### src/rtl/mem_port_pkg.sv
// mem_port_pkg: shared types for the DM port sequencer.
// Optional alignment/range checking is enabled with MEM_ALIGN_CHECK_EN.
package mem_port_pkg;

  typedef enum logic [1:0] {
    S_IDLE   = 2'd0,
    S_ACCESS = 2'd1,
    S_RESP   = 2'd2
  } state_t;

  localparam int DEF_IMEM_BYTES = 32;
  localparam int DEF_DMEM_BYTES = 64;
  localparam int WAIT_W         = 4;

  typedef logic [WAIT_W-1:0] wait_t;

  typedef struct packed {
    logic        iord;
    logic        store;
    logic        err;
    logic [31:0] addr;
  } xlate_t;

endpackage

### src/rtl/mem_addr_xlate.sv
// mem_addr_xlate: byte address to DM Addr/IorD translation.
// MEM_ALIGN_CHECK_EN adds error detection; otherwise addresses wrap.
import mem_port_pkg::*;

module mem_addr_xlate #(
  parameter int IMEM_BYTES = DEF_IMEM_BYTES,
  parameter int DMEM_BYTES = DEF_DMEM_BYTES
) (
  input  logic        we,
  input  logic        ifetch,
  input  logic [31:0] addr,
  output xlate_t      x
);

  localparam logic [31:0] IMEM_L = 32'(IMEM_BYTES);
  localparam logic [31:0] DMEM_L = 32'(DMEM_BYTES);

`ifdef MEM_ALIGN_CHECK_EN

  // Reject misaligned, out-of-region and store-to-instruction requests
  always_comb begin
    x.iord  = ifetch;
    x.store = we & ~ifetch;
    x.err   = (addr[1:0] != 2'b00)
            | (ifetch & (addr >= IMEM_L))
            | (~ifetch & (addr >= DMEM_L))
            | (we & ifetch);
    if (ifetch)
      x.addr = addr >> 2;
    else if (we)
      x.addr = (IMEM_L + addr) >> 2;
    else
      x.addr = addr;
  end

`else

  logic [31:0] a_al;
  logic        unused_lsb;

  assign a_al       = {addr[31:2], 2'b00};
  assign unused_lsb = ^addr[1:0];

  // Force word alignment and wrap into the region; we&ifetch reads
  always_comb begin
    x.iord  = ifetch;
    x.store = we & ~ifetch;
    x.err   = 1'b0;
    if (ifetch)
      x.addr = (a_al % IMEM_L) >> 2;
    else if (we)
      x.addr = (IMEM_L + (a_al % DMEM_L)) >> 2;
    else
      x.addr = a_al % DMEM_L;
  end

`endif

endmodule

### src/rtl/mem_port_ctrl.sv
// mem_port_ctrl: one-at-a-time fetch/load/store sequencer in front of DM.
// Define MEM_ALIGN_CHECK_EN to reject bad requests with resp_err.
import mem_port_pkg::*;

module mem_port_ctrl #(
  parameter int IMEM_BYTES  = DEF_IMEM_BYTES,
  parameter int DMEM_BYTES  = DEF_DMEM_BYTES,
  parameter int WAIT_CYCLES = 1
) (
  input  logic        clk,
  input  logic        rst,
  input  logic        req_valid,
  output logic        req_ready,
  input  logic        req_we,
  input  logic        req_ifetch,
  input  logic [31:0] req_addr,
  input  logic [31:0] req_wdata,
  output logic        resp_valid,
  output logic        resp_err,
  output logic [31:0] ir,
  output logic [31:0] mdr,
  output logic        dm_R,
  output logic        dm_W,
  output logic        dm_IorD,
  output logic [31:0] dm_Addr,
  output logic [31:0] dm_W_data,
  input  logic [31:0] dm_R_data
);

  localparam wait_t WAIT_INIT = wait_t'(WAIT_CYCLES);

  state_t state;
  wait_t  cnt;
  logic   op_store;
  logic   op_fetch;
  xlate_t x;

  mem_addr_xlate #(
    .IMEM_BYTES (IMEM_BYTES),
    .DMEM_BYTES (DMEM_BYTES)
  ) u_xlate (
    .we     (req_we),
    .ifetch (req_ifetch),
    .addr   (req_addr),
    .x      (x)
  );

  // Request sequencer with all outputs registered
  always_ff @(posedge clk) begin
    if (rst) begin
      state      <= S_IDLE;
      cnt        <= '0;
      op_store   <= 1'b0;
      op_fetch   <= 1'b0;
      req_ready  <= 1'b1;
      resp_valid <= 1'b0;
      resp_err   <= 1'b0;
      ir         <= '0;
      mdr        <= '0;
      dm_R       <= 1'b0;
      dm_W       <= 1'b0;
      dm_IorD    <= 1'b0;
      dm_Addr    <= '0;
      dm_W_data  <= '0;
    end else begin
      unique case (state)
        S_IDLE: begin
          if (req_valid) begin
            req_ready <= 1'b0;
            cnt       <= WAIT_INIT;
            op_store  <= x.store;
            op_fetch  <= req_ifetch;
            if (x.err) begin
              state      <= S_RESP;
              resp_valid <= 1'b1;
              resp_err   <= 1'b1;
            end else begin
              state     <= S_ACCESS;
              dm_IorD   <= x.iord;
              dm_Addr   <= x.addr;
              dm_R      <= ~x.store;
              dm_W      <= x.store && (WAIT_CYCLES == 0);
              dm_W_data <= x.store ? req_wdata : '0;
            end
          end
        end
        S_ACCESS: begin
          if (cnt == '0) begin
            if (op_fetch)
              ir <= dm_R_data;
            else if (!op_store)
              mdr <= dm_R_data;
            state      <= S_RESP;
            resp_valid <= 1'b1;
            dm_R       <= 1'b0;
            dm_W       <= 1'b0;
            dm_IorD    <= 1'b0;
            dm_Addr    <= '0;
            dm_W_data  <= '0;
          end else begin
            cnt  <= cnt - wait_t'(1);
            dm_W <= op_store && (cnt == wait_t'(1));
          end
        end
        S_RESP: begin
          state      <= S_IDLE;
          resp_valid <= 1'b0;
          resp_err   <= 1'b0;
          req_ready  <= 1'b1;
        end
        default: begin
          state     <= S_IDLE;
          req_ready <= 1'b1;
        end
      endcase
    end
  end

endmodule

### config.mk
export PLATFORM = asap7
export DESIGN_NAME = mem_port_ctrl
export DESIGN_NICKNAME = d
export VERILOG_FILES = /design/src/rtl/mem_port_pkg.sv /design/src/rtl/mem_addr_xlate.sv /design/src/rtl/mem_port_ctrl.sv
export SDC_FILE = /design/constraint.sdc
export NUM_CORES = 1
export LEC_CHECK = 0
export ABC_AREA = 1
export BUFFER_PORTS_ARGS = -buffer_cell BUFx4_ASAP7_75t_R
export CAP_MARGIN = 30
export CORE_AREA = 1 1 14.8 15
export CORNER = WC
export DETAILED_ROUTE_END_ITERATION = 6
export DIE_AREA = 0 0 15.8 16
export GPL_ROUTABILITY_DRIVEN = 0
export PLACE_DENSITY = 0.77
export SETUP_SLACK_MARGIN = 30.0
export SLEW_MARGIN = 20
export SYNTH_ARGS = -nofsm -noshare
export SYNTH_HDL_FRONTEND = slang
export SYNTH_SLANG_ARGS = --single-unit
### constraint.sdc
# times in ps, capacitances in fF
create_clock -name clk -period 325 [get_ports clk]
set_input_delay 48.75 -clock clk [delete_from_list [all_inputs] [get_ports clk]]
set_output_delay 48.75 -clock clk [all_outputs]
set_load 2 [all_outputs]
==> results.cfg, run 1 <==
[logic_synthesis]
synth_common_cells = INVx1 (119), DFFHQNx1 (115), NAND2x1 (83)
synth.avg_cell_area_um2 = 0.124
yosysWarnings = 1
yosysSeqAreaShare_pct = 38.5
synth_cell_type_count = 23
synth_area_leader_cell = DFFHQNx1
syn_area_um2 = 87.0
synth.top_cell.area_share_pct = 38.5
synth.area.top_cells = DFFHQNx1 (39%), OAI21x1 (9.7%), NAND2x1 (8.3%)
post_synth_inst_count = 701
async_flop_share_pct = 0
synth_ff_type = DFFHQNx1
yosysMostFrequentCell = INVx1
synth-seq-cells = 115

[critical_path]
cp_data_required_time_ps = 422
critPathArrivalTime_ps = 431
path_buf_inv = 2
crit_type = flop to flop
crit_slowest_cell = DFFHQNx1
reg2regPathDepth = 6
cp_max_fo = 21
critPathTopFamily = simple AND/OR/NAND/NOR gates
cpPeakStageDelay_ps = 97
path_common_cell = NOR2x2
worstPathCellList = INVx2 -> NOR2x2 -> NAND3x2 -> BUFx6f -> OAI21x1 -> NOR2x2
endpoint_kind = flop
r2r_slack_ps = -9
cp-start-kind = flop
timing.rr.end = mdr[22]
timing.rr.start = state[1]

[routing]
wl_m3_mm = 1.08
first_pass_iters = 3
drc = 0
dr_wl_m4_um = 205
post_drt_wl_per_cell_um = 1.72
dr_total_vias = 7020
via_per_inst = 5.78
drt-initial-drc-count = 84
drt_wl_total_mm = 2.08
m2_length_um = 678
antenna_left = 0

[clock_tree]
cts_max_path_buffers = 2
cts.sinks = 115
clkTransAtPathRegs_ps = 21
cts_buffers = 17
clk_latency_ps = 123
cts_tree = done
clockRootBuffer = BUFx4
cts.htree.levels = 4

[timing]
worstMarginPinSlew_ps = 169
layout_setup_ws_ps = -9.29
timing.slew.headroom_pct = 47.2
fmax_ghz = 2.99
final.min_clock_period_ps = 334
hold_ws_ps = 4.11
fin_crit_sh_pct = 103
grt_setup_unrepaired = yes
hold_viol_final = 0
setup_violations = 75
slew_viol_final = 0
clock_skew_ps = 8.96

[run_status]
failed_checks = negative setup slack
status = finished, violations left

[grt]
grt_pass1_vias = 6723
grt_usage_pct = 9.44
grt_max_degree = 33
grt_first_pass_wirelength_mm = 3.10
overflow = 0

[power]
powerDensity_mw_per_mm2 = 8180
fin_total_pwr_mw = 1.11
p_leak_nw = 2260
ir_drop_v = 0.00379

[floorplanning]
dieWidth_um = 15.8
num_rows = 51
start_util_pct = 45.9
design.die.area_um2 = 253
pin_count = 235
die_h_um = 16
core_area_um2 = 190

[placement]
dp_hpwl_mm = 1.25
dp_worst_setup_slack_ps = -9.98
placed_cells_incl_taps = 979
port_buffers = 179

[worst_hold_path]
hold_end = ir[26]
min_path_type = input pin to flop
min-delay-start = dm_R_data[26]
min_path_cells = 4

[final_layout]
num-nets-final = 1201
num_antenna_cells = 0
drive_gt1_share_pct = 57.2
fin_util_pct = 71.3
fin_cells = 1214
area_growth_syn_to_layout_pct = 55.4

[flow_run]
max-cap-violations = 0
[placed cells by master, fill, tap and decap left out, types with 40 or more instances in the layout]
cell,synthesis,layout
OAI21x1,72,72
INVx2,1,40
BUFx2,41,218
AND2x2,70,61
INVx1,119,79
AOI21x1,48,48
BUFx6f,16,124
NOR2x2,46,46
BUFx4,5,73
NAND2x1,83,68
DFFHQNx1,115,115
[state kept, by name, indices dropped and copies added, names as in the netlist]
signal	count
cnt	4
dm_R	1
ir	32
dm_W	1
dm_IorD	1
resp_valid	1
dm_W_data	32
state	2
op_store	1
mdr	32
dm_Addr	6
req_ready	1
op_fetch	1
[cells by family (layout without fill, tap and decap cells)]
family	count (synthesis)	in the layout	share of synthesized area, %
AO/OA/AOI/OAI	129	129	17.1
buffers and inverters	187	572	13.3
flip-flops	115	115	38.5
other	1	27	0.0503
AND/OR/NAND/NOR	269	269	31.0
[final cells by class]
| type | instances | area [µm²] |
|---|---|---|
| clock buffer | 27 | 5.48 |
| timing repair buffer | 421 | 42.6 |
| tie | 27 | 1.18 |
| fill | 752 | 54.4 |
| multi-input combinational | 398 | 43.2 |
| clock inverter | 4 | 0.292 |
| sequential | 115 | 33.5 |
| tap | 102 | 2.97 |
| inverter | 120 | 5.88 |
[worst max path at each step]
stage,startpoint,end,cells past startpoint
5_1_grt,cnt[1],mdr[22],6
6_report,state[1],mdr[22],6
2_1_floorplan,cnt[0],ir[10],6
4_1_cts,cnt[1],dm_Addr[5],7
3_3_place_gp,cnt[3],dm_W_data[3],6
3_5_place_dp,cnt[1],dm_Addr[5],6
[worst reg2reg max path, delay by kind of cell, from the launching register on]
| kind | cells | stage delay [ps] |
|---|---|---|
| buf+inv | 2 | 81 |
| compound gates | 1 | 34 |
| simple gates | 3 | 98 |
| flops | 1 | 97 |
[stage by stage]
step	setup TNS (ps)	area, µm²
6_report	-346	135
5_1_grt	-1816	135
4_1_cts	-148	129
3_5_place_dp	-365	107
3_3_place_gp	-259	107
2_1_floorplan	-3372	88.2
[what timing repair did]
action                     4_1_cts  5_1_grt
hold endpoints to repair       107       18
resized for setup              230       64
pin swaps                        3        9
setup endpoints to repair      217      219
hold buffers                    95       16
setup buffers                   45       45
cloned                           3        0
[per-layer routing]
| layer | GRT usage [%] | vias up | part of all wire, % |
|---|---|---|---|
| M6 | 0 | 0 | 0 |
| M1 | - | 2867 | - |
| M7 | 0 | - | 0 |
| M2 | 18.5 | 3617 | 33 |
| M4 | 4.45 | 142 | 9.8 |
| M3 | 19.3 | 394 | 52 |
| M5 | 3.88 | 0 | 5.9 |
[power breakdown]
group          switching (mW)  total [mW]  leakage [nW]  internal [mW]
clock network           0.137       0.414           117          0.277
logic                   0.151       0.313          1840          0.161
registers              0.0117       0.379           299          0.367
Power figures use the tool's default switching activity.
==> run 2, diff against run 1 <==
==> constraint.sdc (replaced) <==
# times in ps, capacitances in fF
create_clock -name clk -period 305 [get_ports clk]
set_input_delay 45.75 -clock clk [delete_from_list [all_inputs] [get_ports clk]]
set_output_delay 45.75 -clock clk [all_outputs]
set_load 2 [all_outputs]
==> results.cfg, run 2 (synthesis results as in run 1) <==
[run_status]
status = finished, violations left
failed_checks = negative setup slack

[critical_path]
timing.rr.start = state[1]
cp-start-kind = flop
worstPathCellList = INVx2 -> NOR2x2 -> AOI21x1 -> BUFx6f -> BUFx6f -> AND2x2 -> NOR2x1
crit_slowest_cell = DFFHQNx1
cp_data_required_time_ps = 402
cp_max_fo = 7
timing.rr.end = dm_Addr[4]
critPathArrivalTime_ps = 430
endpoint_kind = flop
cpPeakStageDelay_ps = 95
reg2regPathDepth = 7
r2r_slack_ps = -28
path_common_cell = BUFx6f
crit_type = flop to flop

[power]
power_frac_comb_pct = 27.1
p_leak_nw = 2220
p_clk_share_pct = 39.2
seqPwrFrac_pct = 33.7
internal_power_uw = 863
power.share.switching_pct = 27.8
ir_drop_v = 0.00403
powerDensity_mw_per_mm2 = 8950
p_sw_uw = 332

[worst_hold_path]
hold_end = cnt[3]
min-delay-start = req_valid
min_path_type = input pin to flop
min_path_cells = 4

[clock_tree]
cts_tree = done
clk_latency_ps = 121
cts_buffers = 17
clockRootBuffer = BUFx4
clkTransAtPathRegs_ps = 23
cts.htree.levels = 4
cts_max_path_buffers = 2
cts.sinks = 115

[routing]
drc = 0
antenna_left = 0
first_pass_iters = 4
post_drt_wl_per_cell_um = 1.65
drt_wl_total_mm = 1.99
drt-initial-drc-count = 91
dr_total_vias = 6879
via_per_inst = 5.71

[floorplanning]
start_util_pct = 45.9
design.die.area_um2 = 253
pin_count = 235
die_h_um = 16
dieWidth_um = 15.8
core_area_um2 = 190
num_rows = 51

[final_layout]
num_antenna_cells = 0
final_cell_mix = BUFx2 (202), BUFx6f (123), DFFHQNx1 (115)
final_area_um2 = 134
reg_top3 = dm_W_data: 32 flops, ir: 32 flops, mdr: 32 flops
drive_gt1_share_pct = 55.4
final_common_cell = BUFx2
area_growth_syn_to_layout_pct = 53.8
num-nets-final = 1190

[timing]
slew_viol_final = 0
fin_crit_sh_pct = 109
setup_violations = 114
hold_viol_final = 0
hold_ws_ps = 6.70
fmax_ghz = 3.00
grt_setup_unrepaired = yes
timing.slew.headroom_pct = 72.3
layout_setup_ws_ps = -28.3
worstMarginPinSlew_ps = 88.6
clock_skew_ps = 8.09
final.min_clock_period_ps = 333

[grt]
overflow = 0
grt_usage_pct = 9.50
grt_max_degree = 33
grt_first_pass_wirelength_mm = 3.14
grt_pass1_vias = 6864

[placement]
postPlaceCellArea_um2 = 108
port_buffers = 179
dp_hpwl_mm = 1.31

[flow_run]
max-cap-violations = 0
-- run 2: cell count changes in the layout (fill, tap and decap cells not counted), moves of 3 or more --
cell	before	now
NAND2x1	68	82
NAND2x2	17	3
BUFx2	218	202
INVx5	0	5
AND2x2	61	68
INVx2	40	37
AND2x4	9	2
-- run 2: through the flow --
| stage | setup WS [ps] | utilization (%) | total power, mW | std cells | setup TNS (ps) |
|---|---|---|---|---|---|
| finish | -28.3 | 70.6 | 1.20 | 1204 | -2102 |
| detailed placement | -37.4 | 56.9 | 0.676 | 988 | -2503 |
| floorplan | -53.7 | - | 0.603 | 727 | -5452 |
| global placement | -33.1 | 56.9 | 0.675 | 988 | -1929 |
| global route | -40.8 | 70.6 | 1.23 | 1204 | -4423 |
| CTS | -26.9 | 68.4 | 1.19 | 1166 | -2222 |
-- run 2: how the worst max path moves through the flow --
stage	startpoint	end	slack [ps]	cells past startpoint
after detailed placement	cnt[3]	dm_Addr[5]	-37	6
after CTS	cnt[3]	mdr[11]	-27	6
after global routing	cnt[0]	mdr[11]	-41	6
after floorplan	cnt[0]	ir[10]	-54	6
final	state[1]	dm_Addr[4]	-28	7
after global placement	state[1]	dm_Addr[3]	-33	6
-- run 2: power by group through the flow --
stage | registers, mW | clock network [mW] | logic, mW
floorplan | 0.414 | 0 | 0.189
global placement | 0.414 | 0 | 0.261
detailed placement | 0.414 | 0 | 0.262
CTS | 0.402 | 0.474 | 0.310
global route | 0.405 | 0.488 | 0.338
finish | 0.403 | 0.469 | 0.325
-- run 2: metal layers --
metal | vias to the layer above | global-route usage (%) | wire [µm]
M6 | 0 | 0 | 0
M1 | 2846 | - | -
M7 | - | 0 | 0
M5 | 0 | 3.96 | 121
M4 | 152 | 3.30 | 141
M2 | 3546 | 18.0 | 668
M3 | 335 | 20.8 | 1060
-- run 2: layout make-up --
cell class                      count  area, µm²
Clock inverter                      9       1.09
Fill cell                         845       55.8
Multi-Input combinational cell    398       42.0
Clock buffer                       23       5.29
Tie cell                           27       1.18
Timing Repair Buffer              410       41.8
Tap cell                          102       2.97
Sequential cell                   115       33.5
Inverter                          120       5.88
-- run 2: critical path, delay by kind of cell, from the launching register on --
family / cells / cell delay, ps
buf+inv: 3 / 98
flops: 1 / 95
simple gates: 3 / 84
compound gates: 1 / 28
-- run 2: what timing repair did --
action / 4_1_cts / 5_1_grt
setup endpoints to repair: 221 / 222
pin swaps: 2 / 3
gates resized for setup: 219 / 55
setup buffers: 43 / 37
hold buffers: 101 / 2
endpoints found under the hold margin: 109 / 2
gates cloned: 2 / 0
==> run 3, diff against run 2 <==
--- a/config.mk
+++ b/config.mk
@@ -8,12 +8,13 @@
 export ABC_AREA = 1
 export BUFFER_PORTS_ARGS = -buffer_cell BUFx4_ASAP7_75t_R
 export CAP_MARGIN = 30
-export CORE_AREA = 1 1 14.8 15
+export CORE_AREA = 1 1 14.6 14.8
 export CORNER = WC
+export CTS_BUF_LIST = BUFx8_ASAP7_75t_R
 export DETAILED_ROUTE_END_ITERATION = 6
-export DIE_AREA = 0 0 15.8 16
+export DIE_AREA = 0 0 15.6 15.8
 export GPL_ROUTABILITY_DRIVEN = 0
-export PLACE_DENSITY = 0.77
+export PLACE_DENSITY = 0.79
 export SETUP_SLACK_MARGIN = 30.0
 export SLEW_MARGIN = 20
 export SYNTH_ARGS = -nofsm -noshare
==> results.cfg, run 3 (synthesis results as in run 1) <==
[run_status]
status = finished, violations left
failed_checks = negative setup slack

[floorplanning]
core_area_um2 = 183
pin_count = 235
dieWidth_um = 15.6
num_rows = 50
start_util_pct = 47.5
die_h_um = 15.8
design.die.area_um2 = 246

[clock_tree]
cts_tree = done
clk_latency_ps = 88
clkTransAtPathRegs_ps = 23
cts_max_path_buffers = 2
cts.sinks = 115
cts.htree.levels = 4
clockRootBuffer = BUFx8
cts_buffers = 17

[critical_path]
path_buf_inv = 2
crit_type = flop to flop
timing.rr.start = cnt[3]
path_common_cell = NOR2x2
cp-start-kind = flop
cp_data_required_time_ps = 372
cpPeakStageDelay_ps = 92
crit_start = cnt[3]
critPathTopFamily = simple AND/OR/NAND/NOR gates
timing.rr.end = mdr[19]
r2r_slack_ps = -27
reg2regPathDepth = 7
worstPathCellList = NAND2x2 -> NOR2x2 -> NAND3x2 -> BUFx6f -> BUFx12f -> OAI21x1 -> NOR2x2
endpoint_kind = flop
crit_slowest_cell = DFFHQNx1
cp_max_fo = 6
critPathArrivalTime_ps = 399

[grt]
grt_max_degree = 44
grt_pass1_vias = 6163
grt_usage_pct = 8.66
overflow = 0
grt_first_pass_wirelength_mm = 2.76

[worst_hold_path]
min-delay-start = dm_R_data[28]
hold_end = ir[28]
min_path_cells = 3
min_path_type = input pin to flop

[routing]
drc = 0
dr_total_vias = 6410
first_pass_iters = 4
post_drt_wl_per_cell_um = 1.64
via_per_inst = 5.73
antenna_left = 0
drt-initial-drc-count = 90
drt_wl_total_mm = 1.83

[final_layout]
reg_top3 = dm_W_data: 32 flops, ir: 32 flops, mdr: 32 flops
area_growth_syn_to_layout_pct = 43.5
num_antenna_cells = 0
fin_cells = 1119
num-nets-final = 1108
nFillCells = 857
final_common_cell = DFFHQNx1
final_cell_mix = DFFHQNx1 (115), BUFx2 (112), INVx1 (104)
fin_util_pct = 68.2
drive_gt1_share_pct = 49.4
final_area_um2 = 125

[power]
fin_total_pwr_mw = 1.02
ir_drop_v = 0.00289
p_leak_nw = 2030
powerDensity_mw_per_mm2 = 8160

[timing]
grt_setup_unrepaired = yes
hold_ws_ps = 5.55
worstMarginPinSlew_ps = 181
slew_viol_final = 0
fmax_ghz = 3.01
layout_setup_ws_ps = -27.1
hold_viol_final = 0
fin_crit_sh_pct = 109
timing.slew.headroom_pct = 43.5
final.min_clock_period_ps = 332
setup_violations = 104
clock_skew_ps = 5.90

[placement]
port_buffers = 179
dp_hpwl_mm = 1.31
placed_cells_incl_taps = 989
postPlaceCellArea_um2 = 108

[flow_run]
max-cap-violations = 0
[run 3: cell types whose count changed in the layout (fill, tap and decap cells not counted), moves of 16 or more]
cell	before	now
BUFx10	19	1
BUFx2	202	112
BUFx4f	5	48
BUFx6f	123	79
BUFx8	0	18
INVx1	81	104
INVx2	37	21
[run 3: worst max path at each step]
stage,endpoint,slack (ps),cells past startpoint
after global routing,ir[3],-41,6
after global placement,ir[27],-28,6
after CTS,ir[29],-28,6
final,mdr[19],-27,7
after floorplan,ir[10],-54,6
after detailed placement,ir[28],-30,6
[run 3: timing repair]
item                                   4_1_cts  5_1_grt
setup endpoints to repair                  201      220
pin swaps                                    2       19
gates resized for setup                     78      141
endpoints found under the hold margin        1        9
setup buffers                               48       38
hold buffers                                 1        8
cloned                                       1        4
[run 3: layout make-up]
| type | instances | area [µm²] | area share (%) |
|---|---|---|---|
| flip-flops and latches | 115 | 33.5 | 26.9 |
| well taps | 100 | 2.92 | 2.34 |
| repair buffers | 328 | 35.5 | 28.5 |
| multi-input cells | 398 | 42.1 | 33.7 |
| tie cells | 27 | 1.18 | 0.946 |
| clock buffers | 18 | 3.15 | 2.52 |
| clock inverters | 13 | 0.860 | 0.689 |
| inverters | 120 | 5.57 | 4.46 |
[run 3: where the power goes]
| group | internal, mW | switching [mW] | leakage [nW] |
|---|---|---|---|
| Sequential | 0.391 | 0.0115 | 299 |
| Combinational | 0.159 | 0.150 | 1660 |
| Clock | 0.166 | 0.139 | 71.1 |
[run 3: layer usage]
layer / up-vias / track usage [%] / share of wire, % / wire length (µm)
M3: 326 / 17.6 / 50 / 911
M5: 0 / 5.06 / 8.0 / 147
M4: 160 / 3.02 / 7.2 / 132
M1: 2681 / - / - / -
M6: 0 / 0 / 0 / 0
M2: 3243 / 16.8 / 35 / 639
M7: - / 0 / 0 / 0
[run 3: tightest hold or removal path: cells and delay by family]
kind            cells  cell delay, ps
compound gates      1              21
buf+inv             1              36
simple gates        1              12
[run 3: stage by stage]
stage | setup TNS, ps | worst slack (ps)
2_1_floorplan | -5452 | -53.7
3_3_place_gp | -2127 | -28.1
3_5_place_dp | -2369 | -30.1
4_1_cts | -2096 | -27.9
5_1_grt | -3684 | -40.7
6_report | -2198 | -27.1
